<file path="src/rtl/muldiv_pkg.sv">
// Shared definitions for the iterative multiply/divide sequencer.
//   md_op_e    : request opcode encodings as presented on req_op
//   md_state_e : sequencer state encodings
// Optional feature macro used by the files importing this package:
//   MULDIV_DIV_EN - when defined, DIV/DIVU are executed; otherwise they are
//                   rejected with an 'unsupported' pulse.
package muldiv_pkg;

  typedef enum logic [1:0] {
    MD_MULT  = 2'b00,
    MD_MULTU = 2'b01,
    MD_DIV   = 2'b10,
    MD_DIVU  = 2'b11
  } md_op_e;

  typedef enum logic [1:0] {
    MD_IDLE = 2'b00,
    MD_RUN  = 2'b01,
    MD_FIX  = 2'b10
  } md_state_e;

endpackage

</file>
<file path="src/rtl/muldiv_step.sv">
// One combinational iteration of the multiply/divide datapath.
//   hi_i, lo_i : partial accumulator {hi,lo}
//   operand_i  : multiplicand (mul) or divisor (div), unsigned
//   is_div_i   : selects trial-subtract-shift (present only with MULDIV_DIV_EN)
//   hi_o, lo_o : accumulator after this iteration
// Mul: add operand into hi when lo[0] is set, then shift {carry,hi,lo} right.
// Div: shift {hi,lo} left, trial-subtract operand from the upper part and
//      shift in the quotient bit. Removed entirely without MULDIV_DIV_EN.
module muldiv_step
  import muldiv_pkg::*;
#(
  parameter int unsigned WIDTH = 32
) (
  input  logic [WIDTH-1:0] hi_i,
  input  logic [WIDTH-1:0] lo_i,
  input  logic [WIDTH-1:0] operand_i,
`ifdef MULDIV_DIV_EN
  input  logic             is_div_i,
`endif
  output logic [WIDTH-1:0] hi_o,
  output logic [WIDTH-1:0] lo_o
);

  logic [WIDTH:0]   mul_sum;
`ifdef MULDIV_DIV_EN
  logic [WIDTH:0]   rem_sh;
  logic [WIDTH-1:0] rem_diff;
`endif

  always_comb begin
    mul_sum = {1'b0, hi_i} + (lo_i[0] ? {1'b0, operand_i} : '0);
    hi_o    = mul_sum[WIDTH:1];
    lo_o    = {mul_sum[0], lo_i[WIDTH-1:1]};
`ifdef MULDIV_DIV_EN
    rem_sh   = {hi_i, lo_i[WIDTH-1]};
    // When the trial subtract succeeds the true difference is below the
    // divisor, so its low WIDTH bits are exact.
    rem_diff = rem_sh[WIDTH-1:0] - operand_i;
    if (is_div_i) begin
      if (rem_sh >= {1'b0, operand_i}) begin
        hi_o = rem_diff;
        lo_o = {lo_i[WIDTH-2:0], 1'b1};
      end else begin
        hi_o = rem_sh[WIDTH-1:0];
        lo_o = {lo_i[WIDTH-2:0], 1'b0};
      end
    end
`endif
  end

endmodule

</file>
<file path="src/rtl/muldiv_sequencer.sv">
// Iterative multiply/divide controller with HI/LO result registers.
//   clock, reset      : rising-edge clock, asynchronous active-high reset
//   req_valid/req_op  : op request (00 MULT, 01 MULTU, 10 DIV, 11 DIVU)
//   rs_data, rt_data  : multiplicand/dividend, multiplier/divisor
//   req_ready         : high only while idle
//   flush             : aborts the op in flight, drops a same-cycle request
//   stall_req         : pipeline hold while an op is executing
//   done              : one-cycle pulse, hi_out/lo_out updated that cycle
//   unsupported       : one-cycle pulse for DIV/DIVU when division is absent
//   hi_out, lo_out    : HI/LO result registers
// Macro MULDIV_DIV_EN enables the divider; undefined, DIV/DIVU are rejected.
module muldiv_sequencer
  import muldiv_pkg::*;
#(
  parameter int unsigned WIDTH = 32,
  parameter int unsigned CNT_W = 6
) (
  input  logic             clock,
  input  logic             reset,
  input  logic             req_valid,
  input  logic [1:0]       req_op,
  input  logic [WIDTH-1:0] rs_data,
  input  logic [WIDTH-1:0] rt_data,
  output logic             req_ready,
  input  logic             flush,
  output logic             stall_req,
  output logic             done,
  output logic             unsupported,
  output logic [WIDTH-1:0] hi_out,
  output logic [WIDTH-1:0] lo_out
);

  // The first iteration runs on the accepting edge, so RUN lasts WIDTH-1
  // cycles and FIX still completes with done in cycle WIDTH+1.
  localparam logic [CNT_W-1:0] LAST_CNT = CNT_W'(WIDTH - 2);

  md_state_e        state_q, state_d;
  logic [CNT_W-1:0] cnt_q, cnt_d;
  logic [WIDTH-1:0] acc_hi_q, acc_hi_d, acc_lo_q, acc_lo_d;
  logic [WIDTH-1:0] opnd_q, opnd_d;
  logic [WIDTH-1:0] hi_q, hi_d, lo_q, lo_d;
  logic             is_div_q, is_div_d;
  logic             sign_n_q, sign_n_d;
  logic             ready_q, ready_d, stall_q, stall_d;
  logic             done_q, done_d, unsup_q, unsup_d;
`ifdef MULDIV_DIV_EN
  logic             sign_r_q, sign_r_d;
  logic             dvz_q, dvz_d;
`endif

  md_op_e           op_e;
  logic             req_div, req_signed;
  logic [WIDTH-1:0] abs_rs, abs_rt;
  logic [WIDTH-1:0] step_hi_in, step_lo_in, step_opnd;
  logic [WIDTH-1:0] step_hi, step_lo;
  logic [2*WIDTH-1:0] prod, prod_neg;

  always_comb begin
    op_e       = md_op_e'(req_op);
    req_div    = (op_e == MD_DIV) || (op_e == MD_DIVU);
    req_signed = (op_e == MD_MULT) || (op_e == MD_DIV);
    abs_rs     = (req_signed && rs_data[WIDTH-1]) ? ('0 - rs_data) : rs_data;
    abs_rt     = (req_signed && rt_data[WIDTH-1]) ? ('0 - rt_data) : rt_data;
    if (state_q == MD_IDLE) begin
      step_hi_in = '0;
`ifdef MULDIV_DIV_EN
      step_lo_in = req_div ? abs_rs : abs_rt;
      step_opnd  = req_div ? abs_rt : abs_rs;
`else
      step_lo_in = abs_rt;
      step_opnd  = abs_rs;
`endif
    end else begin
      step_hi_in = acc_hi_q;
      step_lo_in = acc_lo_q;
      step_opnd  = opnd_q;
    end
  end

  muldiv_step #(.WIDTH(WIDTH)) u_step (
    .hi_i      (step_hi_in),
    .lo_i      (step_lo_in),
    .operand_i (step_opnd),
`ifdef MULDIV_DIV_EN
    .is_div_i  ((state_q == MD_IDLE) ? req_div : is_div_q),
`endif
    .hi_o      (step_hi),
    .lo_o      (step_lo)
  );

  always_comb begin
    state_d  = state_q;
    cnt_d    = cnt_q;
    acc_hi_d = acc_hi_q;
    acc_lo_d = acc_lo_q;
    opnd_d   = opnd_q;
    hi_d     = hi_q;
    lo_d     = lo_q;
    is_div_d = is_div_q;
    sign_n_d = sign_n_q;
    done_d   = 1'b0;
    unsup_d  = 1'b0;
`ifdef MULDIV_DIV_EN
    sign_r_d = sign_r_q;
    dvz_d    = dvz_q;
`endif
    prod     = {acc_hi_q, acc_lo_q};
    prod_neg = '0 - prod;

    case (state_q)
      MD_IDLE: begin
        if (!flush && req_valid) begin
          is_div_d = req_div;
`ifndef MULDIV_DIV_EN
          if (req_div) begin
            unsup_d = 1'b1;
            state_d = MD_FIX;
          end else begin
`else
          begin
            sign_r_d = req_signed & rs_data[WIDTH-1];
            dvz_d    = (rt_data == '0);
`endif
            opnd_d   = step_opnd;
            acc_hi_d = step_hi;
            acc_lo_d = step_lo;
            sign_n_d = req_signed & (rs_data[WIDTH-1] ^ rt_data[WIDTH-1]);
            cnt_d    = '0;
            state_d  = MD_RUN;
          end
        end
      end
      MD_RUN: begin
        if (flush) begin
          state_d = MD_IDLE;
        end else begin
          acc_hi_d = step_hi;
          acc_lo_d = step_lo;
          cnt_d    = cnt_q + 1'b1;
          if (cnt_q == LAST_CNT) state_d = MD_FIX;
        end
      end
      MD_FIX: begin
        state_d = MD_IDLE;
        if (!flush) begin
          if (!is_div_q) begin
            {hi_d, lo_d} = sign_n_q ? prod_neg : prod;
            done_d       = 1'b1;
          end
`ifdef MULDIV_DIV_EN
          else begin
            // Divide by zero keeps the raw all-ones quotient; the remainder
            // sign fix still restores HI to the original dividend.
            lo_d   = (sign_n_q && !dvz_q) ? ('0 - acc_lo_q) : acc_lo_q;
            hi_d   = sign_r_q ? ('0 - acc_hi_q) : acc_hi_q;
            done_d = 1'b1;
          end
`endif
        end
      end
      default: state_d = MD_IDLE;
    endcase

    ready_d = (state_d == MD_IDLE);
    stall_d = (state_d == MD_RUN) || ((state_d == MD_FIX) && !unsup_d);
  end

  always_ff @(posedge clock or posedge reset) begin
    if (reset) begin
      state_q  <= MD_IDLE;
      cnt_q    <= '0;
      acc_hi_q <= '0;
      acc_lo_q <= '0;
      opnd_q   <= '0;
      hi_q     <= '0;
      lo_q     <= '0;
      is_div_q <= 1'b0;
      sign_n_q <= 1'b0;
      ready_q  <= 1'b1;
      stall_q  <= 1'b0;
      done_q   <= 1'b0;
      unsup_q  <= 1'b0;
`ifdef MULDIV_DIV_EN
      sign_r_q <= 1'b0;
      dvz_q    <= 1'b0;
`endif
    end else begin
      state_q  <= state_d;
      cnt_q    <= cnt_d;
      acc_hi_q <= acc_hi_d;
      acc_lo_q <= acc_lo_d;
      opnd_q   <= opnd_d;
      hi_q     <= hi_d;
      lo_q     <= lo_d;
      is_div_q <= is_div_d;
      sign_n_q <= sign_n_d;
      ready_q  <= ready_d;
      stall_q  <= stall_d;
      done_q   <= done_d;
      unsup_q  <= unsup_d;
`ifdef MULDIV_DIV_EN
      sign_r_q <= sign_r_d;
      dvz_q    <= dvz_d;
`endif
    end
  end

  assign req_ready   = ready_q;
  assign stall_req   = stall_q;
  assign done        = done_q;
  assign unsupported = unsup_q;
  assign hi_out      = hi_q;
  assign lo_out      = lo_q;

endmodule

</file>
<file path="config.mk">
export PLATFORM = ihp-sg13g2
export DESIGN_NAME = muldiv_sequencer
export DESIGN_NICKNAME = d
export VERILOG_FILES = /design/src/rtl/muldiv_pkg.sv /design/src/rtl/muldiv_step.sv /design/src/rtl/muldiv_sequencer.sv
export SDC_FILE = /design/constraint.sdc
export NUM_CORES = 1
export LEC_CHECK = 0
export ABC_CLOCK_PERIOD_IN_PS = 4870
export BUFFER_PORTS_ARGS = -buffer_cell sg13g2_buf_1
export CAP_MARGIN = 5
export CORE_UTILIZATION = 50
export DETAILED_ROUTE_END_ITERATION = 12
export PLACE_DENSITY = 0.82
export REMOVE_ABC_BUFFERS = 1
export SYNTH_ARGS = -nofsm -noshare
export SYNTH_HDL_FRONTEND = slang
export SYNTH_SLANG_ARGS = --single-unit
export TNS_END_PERCENT = 50
</file>
<file path="constraint.sdc">
create_clock -name clock -period 4.87 [get_ports clock]
set_input_delay 0.974 -clock clock [delete_from_list [all_inputs] [get_ports clock]]
set_output_delay 0.974 -clock clock [all_outputs]
set_load 0.1 [all_outputs]
</file>
==> impl_metrics.csv, run 1 <==
group,metric,value,unit
run_status,status,"complete, but fails checks",
run_status,violations,"fanout limit",
timing,drv_fanout,1,
clock_network,clockBufferDepth,3,
setup_path,max_stage_delay,330,ps
power_and_ir_drop,vdd_drop_max,0.00418,V
setup_path,path_buf_inv,2,
placement,post_dp_cell_area,24100,sq um
grt,grt_first_pass_wirelength,82100,um
logic_synthesis,syn_area,23800,sq um
setup_path,critical_path_required,5120,ps
clock_network,root_buffer,"buf_8",
timing,slew_headroom,74.1,%
setup_path,worstPathCellList,"buf_1, or4_1, nor3_2, buf_1, a21o_1, nand3_1, a21oi_1, o21ai_1, a221oi_1, nand2_2, o21ai_1, nand3_1, a22oi_1, o21ai_1, or4_1, a22oi_1, mux2_1, nand4_1",
drt,firstDrtPassIters,4,
grt,metal3_usage,15.7,%
logic_synthesis,synth_seq_cells,174,
logic_synthesis,synth.top_cell.area_share,35.8,%
floorplan,core,47000,sq um
grt,grt_max_degree,17,
grt,grt_pass1_vias,12300,
logic_synthesis,synth-simple-area-share,25.8,%
logic_synthesis,ys_seq_area_share,35.8,%
grt,busiest_layer,"Metal2",
logic_synthesis,syn_inst,1789,
setup_path,path_class,"in -> reg",
grt,grt_usage,10.5,%
clock_network,cts_tree,"done",
timing,finalClockSkew,19.6,ps
power_and_ir_drop,clock_power_share,22.1,%
grt,use_metal4,0.263,%
logic_synthesis,synth_comb_area_leader,"simple AND/OR/NAND/NOR gates",
logic_synthesis,ys_warn_count,1,
setup_path,cp_top_family,"simple AND/OR/NAND/NOR gates",
clock_network,ctsHoldBuffers,0,
logic_synthesis,post-synth-top-area-cell,"dfrbpq_1",
clock_network,cts-htree-levels,5,
setup_path,slowest_stage,"or4_1",
final_layout,stdcell_area,25700,sq um
worst_hold_path,hold_class,"reg -> reg",
power_and_ir_drop,p_sw_share,37.4,%
timing,fin_tns_setup,0,ps
power_and_ir_drop,p_per_area,262,nW/um^2
power_and_ir_drop,pwr-share-comb,34.6,%
logic_synthesis,synthFlopType,"dfrbpq_1",
placement,dp.final_hpwl,40500,um
setup_path,crit_path_end_kind,"flip-flop",
setup_path,path_common_cell,"o21ai_1",
grt,overflow,0,
floorplan,dieHeight,253,um
floorplan,dieArea,64200,sq um
logic_synthesis,synth.area.mux_share,0.989,%
drt,vias_per_cell,6.64,
floorplan,io_pins,138,
timing,min_period,3880,ps
setup_path,path_max_fanout,8,
final_layout,area_growth_syn_to_layout,7.76,%
power_and_ir_drop,seq_power_share,43.2,%
logic_synthesis,syn_avg_cell_area,13.3,sq um
clock_network,post_cts.repair.setup_buffers,0,
floorplan,n_tap_cell,0,
logic_synthesis,synth_compound_area_share,17.8,%
timing,rsz0062_at_grt,"false",
setup_path,arrival,4130,ps
drt,drt-initial-drc-count,851,
drt,route.final.wire_length,51800,um
setup_path,start_kind,"primary input",
logic_synthesis,synth.distinct_cells,33,
grt,grtUsagemetal2,27.3,%
timing,hold_viol,0,
power_and_ir_drop,p_switching,0.00252,W
power_and_ir_drop,power.leakage,1460,nW
timing,holdWs,299,ps
logic_synthesis,synth_xor_area_share,10.8,%
timing,finalCritPeriodShare,79.8,%
final_layout,diodes,0,
floorplan,initial_core_util,50.8,%
drt,drc_errors,0,
timing,slew_viol_final,0,
logic_synthesis,yosys-top-cells-area,"dfrbpq_1, nor2_1, a21oi_1, o21ai_1, xnor2_1",
placement,gp_congestion,0.523,
placement,port_buffers,137,
timing,worst_slew_pin_slew,651,ps
drt,routed-via-count,12700,
clock_network,cts.sink_count,174,
power_and_ir_drop,internal_power,0.00421,W
grt,antenna_found_initial,0,
timing,setup_viol,0,
final_layout,fin_nets,1969,
floorplan,rows,57,
drt,post_drt_wl_per_cell,27.1,um
clock_network,clk_latency,380,ps
timing,fmax,257,MHz
clock_network,cts_resized,0,
drt,ant_nets,0,
clock_network,cts_buffers,49,
final_layout,final_util,54.7,%
clock_network,clk_pin_slew_worst_paths,30,ps
floorplan,dieWidth,253,um
flow_run,drv_cap,0,
final_layout,drive_gt1_share,3.66,%
path summary, 6_finish.rpt:
check	cells past startpoint	slack, ps	startpoint	end
min in group asynchronous	3	1060	reset	lo_out[31]
min reg2reg	2	300	lo_out[5]	lo_out[5]
min	2	300	lo_out[5]	lo_out[5]
max reg2reg	16	1190	acc_lo_q[0]	hi_out[31]
max in group asynchronous	7	2820	reset	opnd_q[5]
max	18	990	rs_data[0]	acc_hi_q[30]
layer usage:
metal | wire [um] | share of wire [%]
Metal2 | 26800 | 52
Metal5 | 167 | 0.32
Metal3 | 21700 | 42
Metal4 | 3110 | 6.0
metrics by stage:
stage	power [W]	instances	setup WS [ps]
3_5_place_dp	0.00523	1848	707
6_report	0.00672	1911	986
2_1_floorplan	0.00471	1552	-1590
3_3_place_gp	0.00518	1848	860
4_1_cts	0.00673	1911	1080
5_1_grt	0.00702	1911	781
cell usage in the layout (no fill, tap or decap), types with 16 or more instances in the layout:
master | Yosys | routed
a21o_1 | 29 | 29
a21oi_1 | 195 | 195
a221oi_1 | 19 | 19
a22oi_1 | 27 | 27
and2_1 | 29 | 29
buf_1 | 188 | 293
buf_16 | 0 | 16
buf_8 | 0 | 33
dfrbpq_1 | 174 | 174
inv_1 | 46 | 60
nand2_1 | 159 | 159
nand2b_1 | 32 | 32
nand3_1 | 42 | 42
nand4_1 | 21 | 21
nor2_1 | 245 | 245
nor3_1 | 36 | 36
nor4_1 | 24 | 24
o21ai_1 | 165 | 165
or2_1 | 32 | 32
or3_1 | 16 | 16
xnor2_1 | 99 | 99
xor2_1 | 78 | 78
worst min-delay path, cell delays in order (launching register included):
cell      delay [ps]
dfrbpq_1         170
nor2_1            60
a21oi_1           30
area by class of cell:
cell class	count	area, sq um
multi-input combinational	1332	13200
timing repair buffer	296	2150
inverter	46	250
sequential	174	8520
fill	2656	21300
clock buffer	49	1500
clock inverter	14	76.2
registers in the layout (all words and copies together), names as in the netlist, 2 cells and up:
register,flops
lo_out,32
opnd_q,32
cnt_q,6
hi_out,32
state_q,2
acc_hi_q,32
acc_lo_q,32
cells by family (layout without fill, tap and decap cells):
family,after synthesis,count (layout)
buffers and inverters,283,405
and+or+nand+nor,705,705
AOI/OAI and AO/OA,437,437
DFF,174,174
xor gates and xnor gates,177,177
muxes,13,13
power groups by stage:
stage / sequential (W) / clock [W] / combinational, W
after CTS: 0.00291 / 0.00149 / 0.00233
after floorplan: 0.00378 / 0 / 0.000922
after global placement: 0.00290 / 0 / 0.00227
after global routing: 0.00296 / 0.00156 / 0.00250
after detailed placement: 0.00292 / 0 / 0.00231
final: 0.00291 / 0.00149 / 0.00233
cells in the mapped netlist (all sizes together), types with 34 or more instances:
cell and number:
o21ai 165, inv 46, nor4 34, a21oi 197, nand2 161, buf 237
dfrbpq 174, nor2 245, nor3 39, xnor2 99, nand3 42, xor2 78
Power figures use the tool's default switching activity.
==> run 2: changes to the inputs <==
--- a/config.mk
+++ b/config.mk
@@ -5,7 +5,7 @@
 export SDC_FILE = /design/constraint.sdc
 export NUM_CORES = 1
 export LEC_CHECK = 0
-export ABC_CLOCK_PERIOD_IN_PS = 4870
+export ABC_CLOCK_PERIOD_IN_PS = 4050
 export BUFFER_PORTS_ARGS = -buffer_cell sg13g2_buf_1
 export CAP_MARGIN = 5
 export CORE_UTILIZATION = 50
==> constraint.sdc (replaced) <==
create_clock -name clock -period 4.05 [get_ports clock]
set_input_delay 0.81 -clock clock [delete_from_list [all_inputs] [get_ports clock]]
set_output_delay 0.81 -clock clock [all_outputs]
set_load 0.1 [all_outputs]
==> impl_metrics.csv, run 2 (synthesis results as in run 1) <==
group,metric,value,unit
power_and_ir_drop,clock_power_share,21.9,%
worst_hold_path,worstHoldPathCells,2,
timing,setup_viol,0,
clock_network,cts-htree-levels,5,
timing,slew_headroom,78.3,%
clock_network,ctsHoldBuffers,0,
power_and_ir_drop,vdd_drop_max,0.00500,V
timing,slew_viol_final,0,
timing,finalClockSkew,8.25,ps
power_and_ir_drop,pwr-share-comb,34.9,%
setup_path,arrival,4080,ps
setup_path,rrSetupSlack,440,ps
setup_path,r2r.worst_path.cells,16,
setup_path,rr_startpoint,"acc_lo_q[1]",
timing,min_period,3830,ps
final_layout,area_growth_syn_to_layout,8.28,%
floorplan,dieHeight,253,um
final_layout,final_cell_mix,"buf_1, nor2_1, a21oi_1",
floorplan,io_pins,138,
drt,wirelength_metal2,26800,um
grt,grt_pass1_vias,12500,
clock_network,clk_pin_slew_worst_paths,30,ps
worst_hold_path,hold_class,"reg -> reg",
drt,vias_per_cell,6.68,
drt,routed-via-count,12900,
final_layout,final_common_cell,"buf_1",
worst_hold_path,min_from,"lo_out[27]",
placement,dp.cells,1864,
power_and_ir_drop,internal_power,0.00506,W
drt,drt-initial-drc-count,917,
drt,route.final.wire_length,53400,um
placement,dp.final_hpwl,41800,um
drt,wl_metal4,3280,um
power_and_ir_drop,p_sw_share,37.5,%
run_status,violations,"fanout limit",
grt,antenna_found_initial,0,
timing,worst_slew_pin_slew,545,ps
drt,firstDrtPassIters,5,
grt,grt_max_degree,17,
floorplan,dieWidth,253,um
power_and_ir_drop,p_switching,0.00303,W
final_layout,diodes,0,
power_and_ir_drop,p_per_area,314,nW/um^2
floorplan,initial_core_util,50.8,%
timing,worst_slack,217,ps
clock_network,cts_tree,"done",
drt,post_drt_wl_per_cell,27.7,um
grt,grt_usage,10.8,%
clock_network,cts_resized,0,
floorplan,core,47000,sq um
power_and_ir_drop,power.leakage,1460,nW
setup_path,path_class,"in -> reg",
final_layout,fin_nets,1985,
clock_network,cts.sink_count,174,
timing,fmax,261,MHz
run_status,status,"complete, but fails checks",
power_and_ir_drop,power.total,0.00810,W
placement,port_buffers,137,
drt,ant_nets,0,
clock_network,clk_latency,370,ps
floorplan,dieArea,64200,sq um
timing,finalCritPeriodShare,94.6,%
final_layout,drive_gt1_share,3.74,%
worst_hold_path,holdPathEnd,"lo_out[27]",
clock_network,post_cts.repair.setup_buffers,0,
drt,route.metal3.wl,23300,um
setup_path,critical_path_required,4300,ps
timing,drv_fanout,1,
floorplan,n_tap_cell,0,
drt,drc_errors,0,
placement,dp_slack,-14.3,ps
power_and_ir_drop,seq_power_share,43.2,%
final_layout,fin_cells,1927,
clock_network,root_buffer,"buf_8",
clock_network,clockBufferDepth,3,
timing,hold_viol,0,
timing,holdWs,299,ps
grt,grt_first_pass_wirelength,83300,um
setup_path,path_max_fanout,7,
setup_path,start_kind,"primary input",
grt,overflow,0,
floorplan,rows,57,
setup_path,crit_path_end_kind,"flip-flop",
timing,rsz0062_at_grt,"false",
setup_path,r2r-end,"hi_out[31]",
flow_run,drv_cap,0,
clock_network,cts_buffers,49,
placement,gp_congestion,0.524,
run 2: cell count changes in the layout (fill, tap and decap cells not counted):
cell	before	now
buf_4	0	1
buf_2	3	4
buf_1	293	307
run 2: per-stage QoR:
| stage | setup TNS, ps | area (sq um) | utilization [%] |
|---|---|---|---|
| floorplan | -139700 | 22000 | - |
| global placement | 0 | 24200 | 51.6 |
| detailed placement | -14.3 | 24200 | 51.6 |
| CTS | 0 | 25800 | 55.0 |
| global route | 0 | 25800 | 55.0 |
| finish | 0 | 25800 | 55.0 |
run 2: metal layers:
metal / vias up / track usage [%] / part of all wire, %
Metal1: 6353 / - / -
Metal2: 5994 / 27.4 / 50
Metal3: 510 / 16.6 / 44
Metal4: 11 / 0.493 / 6.1
Metal5: - / 0 / 0.090
run 2: final cells by class:
type / instances / area, sq um
Fill cell: 2627 / 21100
Multi-Input combinational cell: 1332 / 13200
Sequential cell: 174 / 8520
Timing Repair Buffer: 312 / 2280
Clock buffer: 49 / 1500
Inverter: 46 / 250
Clock inverter: 14 / 76.2
run 2: power groups by stage:
stage	logic (W)	clock network, W	registers (W)
6_report	0.00283	0.00178	0.00350
5_1_grt	0.00303	0.00187	0.00355
4_1_cts	0.00282	0.00179	0.00349
3_5_place_dp	0.00280	0	0.00351
3_3_place_gp	0.00274	0	0.00349
2_1_floorplan	0.00111	0	0.00455
run 2: how the worst max path moves through the flow:
| stage | startpoint | endpoint | slack, ps | depth (start not counted) |
|---|---|---|---|---|
| 5_1_grt | rs_data[2] | acc_hi_q[30] | 140 | 18 |
| 4_1_cts | rs_data[2] | acc_hi_q[30] | 330 | 18 |
| 2_1_floorplan | flush | done | -2240 | 1 |
| 3_5_place_dp | rs_data[2] | acc_hi_q[30] | -10 | 18 |
| 3_3_place_gp | rs_data[2] | acc_hi_q[30] | 70 | 18 |
| 6_report | rs_data[2] | acc_hi_q[30] | 220 | 18 |
run 2: critical path, cell delays in order:
cell     delay [ps]
buf_1           100
or4_1           380
nor3_2          220
buf_1           200
nand4_1         260
or3_1           220
nor3_1          320
nor2_1          230
xnor2_1         160
a21oi_1         140
or2_1           160
and2_1           90
a22oi_1          80
o21ai_1         130
or4_1           260
a22oi_1         110
mux2_1          190
nand4_1          40
==> run 3: changes to the inputs <==
--- a/config.mk
+++ b/config.mk
@@ -10,7 +10,7 @@
 export CAP_MARGIN = 5
 export CORE_UTILIZATION = 50
 export DETAILED_ROUTE_END_ITERATION = 12
-export PLACE_DENSITY = 0.82
+export PLACE_DENSITY = 0.77
 export REMOVE_ABC_BUFFERS = 1
 export SYNTH_ARGS = -nofsm -noshare
 export SYNTH_HDL_FRONTEND = slang
==> impl_metrics.csv, run 3 (synthesis results as in run 1) <==
group,metric,value,unit
run_status,status,"complete, but fails checks",
power_and_ir_drop,power.leakage,1460,nW
clock_network,clk_latency,380,ps
clock_network,post_cts.repair.setup_buffers,0,
final_layout,final_util,55.0,%
timing,drv_fanout,1,
setup_path,r2r.worst_path.cells,17,
placement,post_dp_cell_area,24300,sq um
final_layout,fillers,2642,
final_layout,area_growth_syn_to_layout,8.40,%
power_and_ir_drop,p_per_area,313,nW/um^2
grt,overflow,0,
placement,dp.final_hpwl,41000,um
grt,grt_max_degree,17,
setup_path,r2r-end,"hi_out[31]",
setup_path,arrival,3930,ps
drt,drc_errors,0,
timing,fmax,272,MHz
setup_path,start_kind,"primary input",
worst_hold_path,hold_class,"reg -> reg",
timing,fin_tns_setup,0,ps
timing,setup_viol,0,
final_layout,final_cell_mix,"buf_1, nor2_1, a21oi_1",
timing,rsz0062_at_grt,"false",
placement,port_buffers,137,
final_layout,regArea,8520,sq um
drt,ant_nets,0,
placement,dp.cells,1869,
floorplan,rows,57,
clock_network,clk_pin_slew_worst_paths,30,ps
floorplan,dieHeight,253,um
final_layout,diodes,0,
timing,finalCritPeriodShare,90.9,%
setup_path,crit_path_end_kind,"flip-flop",
final_layout,multiInputGateArea,13200,sq um
drt,drt-initial-drc-count,742,
clock_network,clockBufferDepth,3,
setup_path,path_class,"in -> reg",
drt,routed-via-count,12600,
final_layout,stdcell_area,25800,sq um
clock_network,root_buffer,"buf_8",
timing,finalClockSkew,13.1,ps
grt,grt_pass1_vias,12200,
flow_run,drv_cap,0,
run_status,violations,"fanout limit",
power_and_ir_drop,power.total,0.00809,W
grt,grt_first_pass_wirelength,81500,um
clock_network,cts-htree-levels,5,
floorplan,io_pins,138,
setup_path,rrSetupSlack,670,ps
worst_hold_path,worstHoldPathCells,2,
drt,firstDrtPassIters,4,
power_and_ir_drop,vdd_drop_max,0.00762,V
timing,min_period,3680,ps
floorplan,core,47000,sq um
drt,vias_per_cell,6.52,
timing,slew_viol_final,0,
drt,route.final.wire_length,52300,um
floorplan,initial_core_util,50.8,%
floorplan,dieArea,64200,sq um
final_layout,drive_gt1_share,3.67,%
timing,hold_viol,0,
clock_network,cts_buffers,49,
final_layout,fin_nets,1990,
worst_hold_path,min_from,"hi_out[25]",
grt,grt_usage,10.6,%
final_layout,final_common_cell,"buf_1",
clock_network,cts.sink_count,174,
setup_path,critical_path_required,4300,ps
setup_path,path_max_fanout,8,
grt,antenna_found_initial,0,
drt,post_drt_wl_per_cell,27.1,um
placement,gp_congestion,0.527,
floorplan,dieWidth,253,um
timing,slew_headroom,82.0,%
clock_network,cts_tree,"done",
floorplan,n_tap_cell,0,
clock_network,ctsHoldBuffers,0,
worst_hold_path,holdPathEnd,"hi_out[25]",
timing,worst_slew_pin_slew,452,ps
final_layout,fin_cells,1932,
clock_network,cts_resized,0,
setup_path,rr_startpoint,"acc_lo_q[0]",
[run 3: changes by cell type in the layout (fill, tap and decap cells not counted)]
cell | before | now
buf_1 | 307 | 313
buf_4 | 1 | 0
[run 3: worst max path at each step]
stage | endpoint | slack, ps | from | depth (start not counted)
2_1_floorplan | done | -2240 | flush | 1
3_3_place_gp | acc_hi_q[30] | 280 | rs_data[0] | 16
3_5_place_dp | acc_hi_q[30] | 140 | rs_data[0] | 16
4_1_cts | acc_hi_q[30] | 520 | rs_data[0] | 16
5_1_grt | acc_hi_q[29] | 240 | rs_data[0] | 17
6_report | acc_hi_q[30] | 370 | rs_data[0] | 16
[run 3: cell type report]
cell class	count	share of cell area (%)
multi-input combinational	1332	51.0
sequential	174	33.0
timing repair buffer	317	8.93
clock buffer	49	5.82
inverter	46	0.969
clock inverter	14	0.295
[run 3: layer usage]
layer	up-vias	global-route usage [%]	wire length [um]
Metal1	6368	-	-
Metal2	5741	26.3	26500
Metal3	477	16.4	22800
Metal4	5	0.648	2940
Metal5	-	0	27
[run 3: stage by stage]
| stage | setup slack (ps) | hold slack, ps |
|---|---|---|
| after floorplan | -2240 | 273 |
| after global placement | 283 | 290 |
| after detailed placement | 140 | 292 |
| after CTS | 519 | 303 |
| after global routing | 237 | 308 |
| final | 368 | 298 |
[run 3: worst max-delay path, cell delays in order]
cell      delay [ps]
buf_1            140
or4_1            370
nor3_2           240
a21oi_1          160
a221oi_1         410
inv_1            190
a221oi_1         210
nand2_2          140
o21ai_1          200
nand3_1          150
a22oi_1          150
o21ai_1          170
or4_1            260
a221oi_1         200
o21ai_1           80
nand4_1           60
[run 3: report_power, final]
group	internal [W]	total [W]	switching, W
logic	0.000743	0.00280	0.00206
clock network	0.00118	0.00180	0.000616
registers	0.00314	0.00349	0.000352
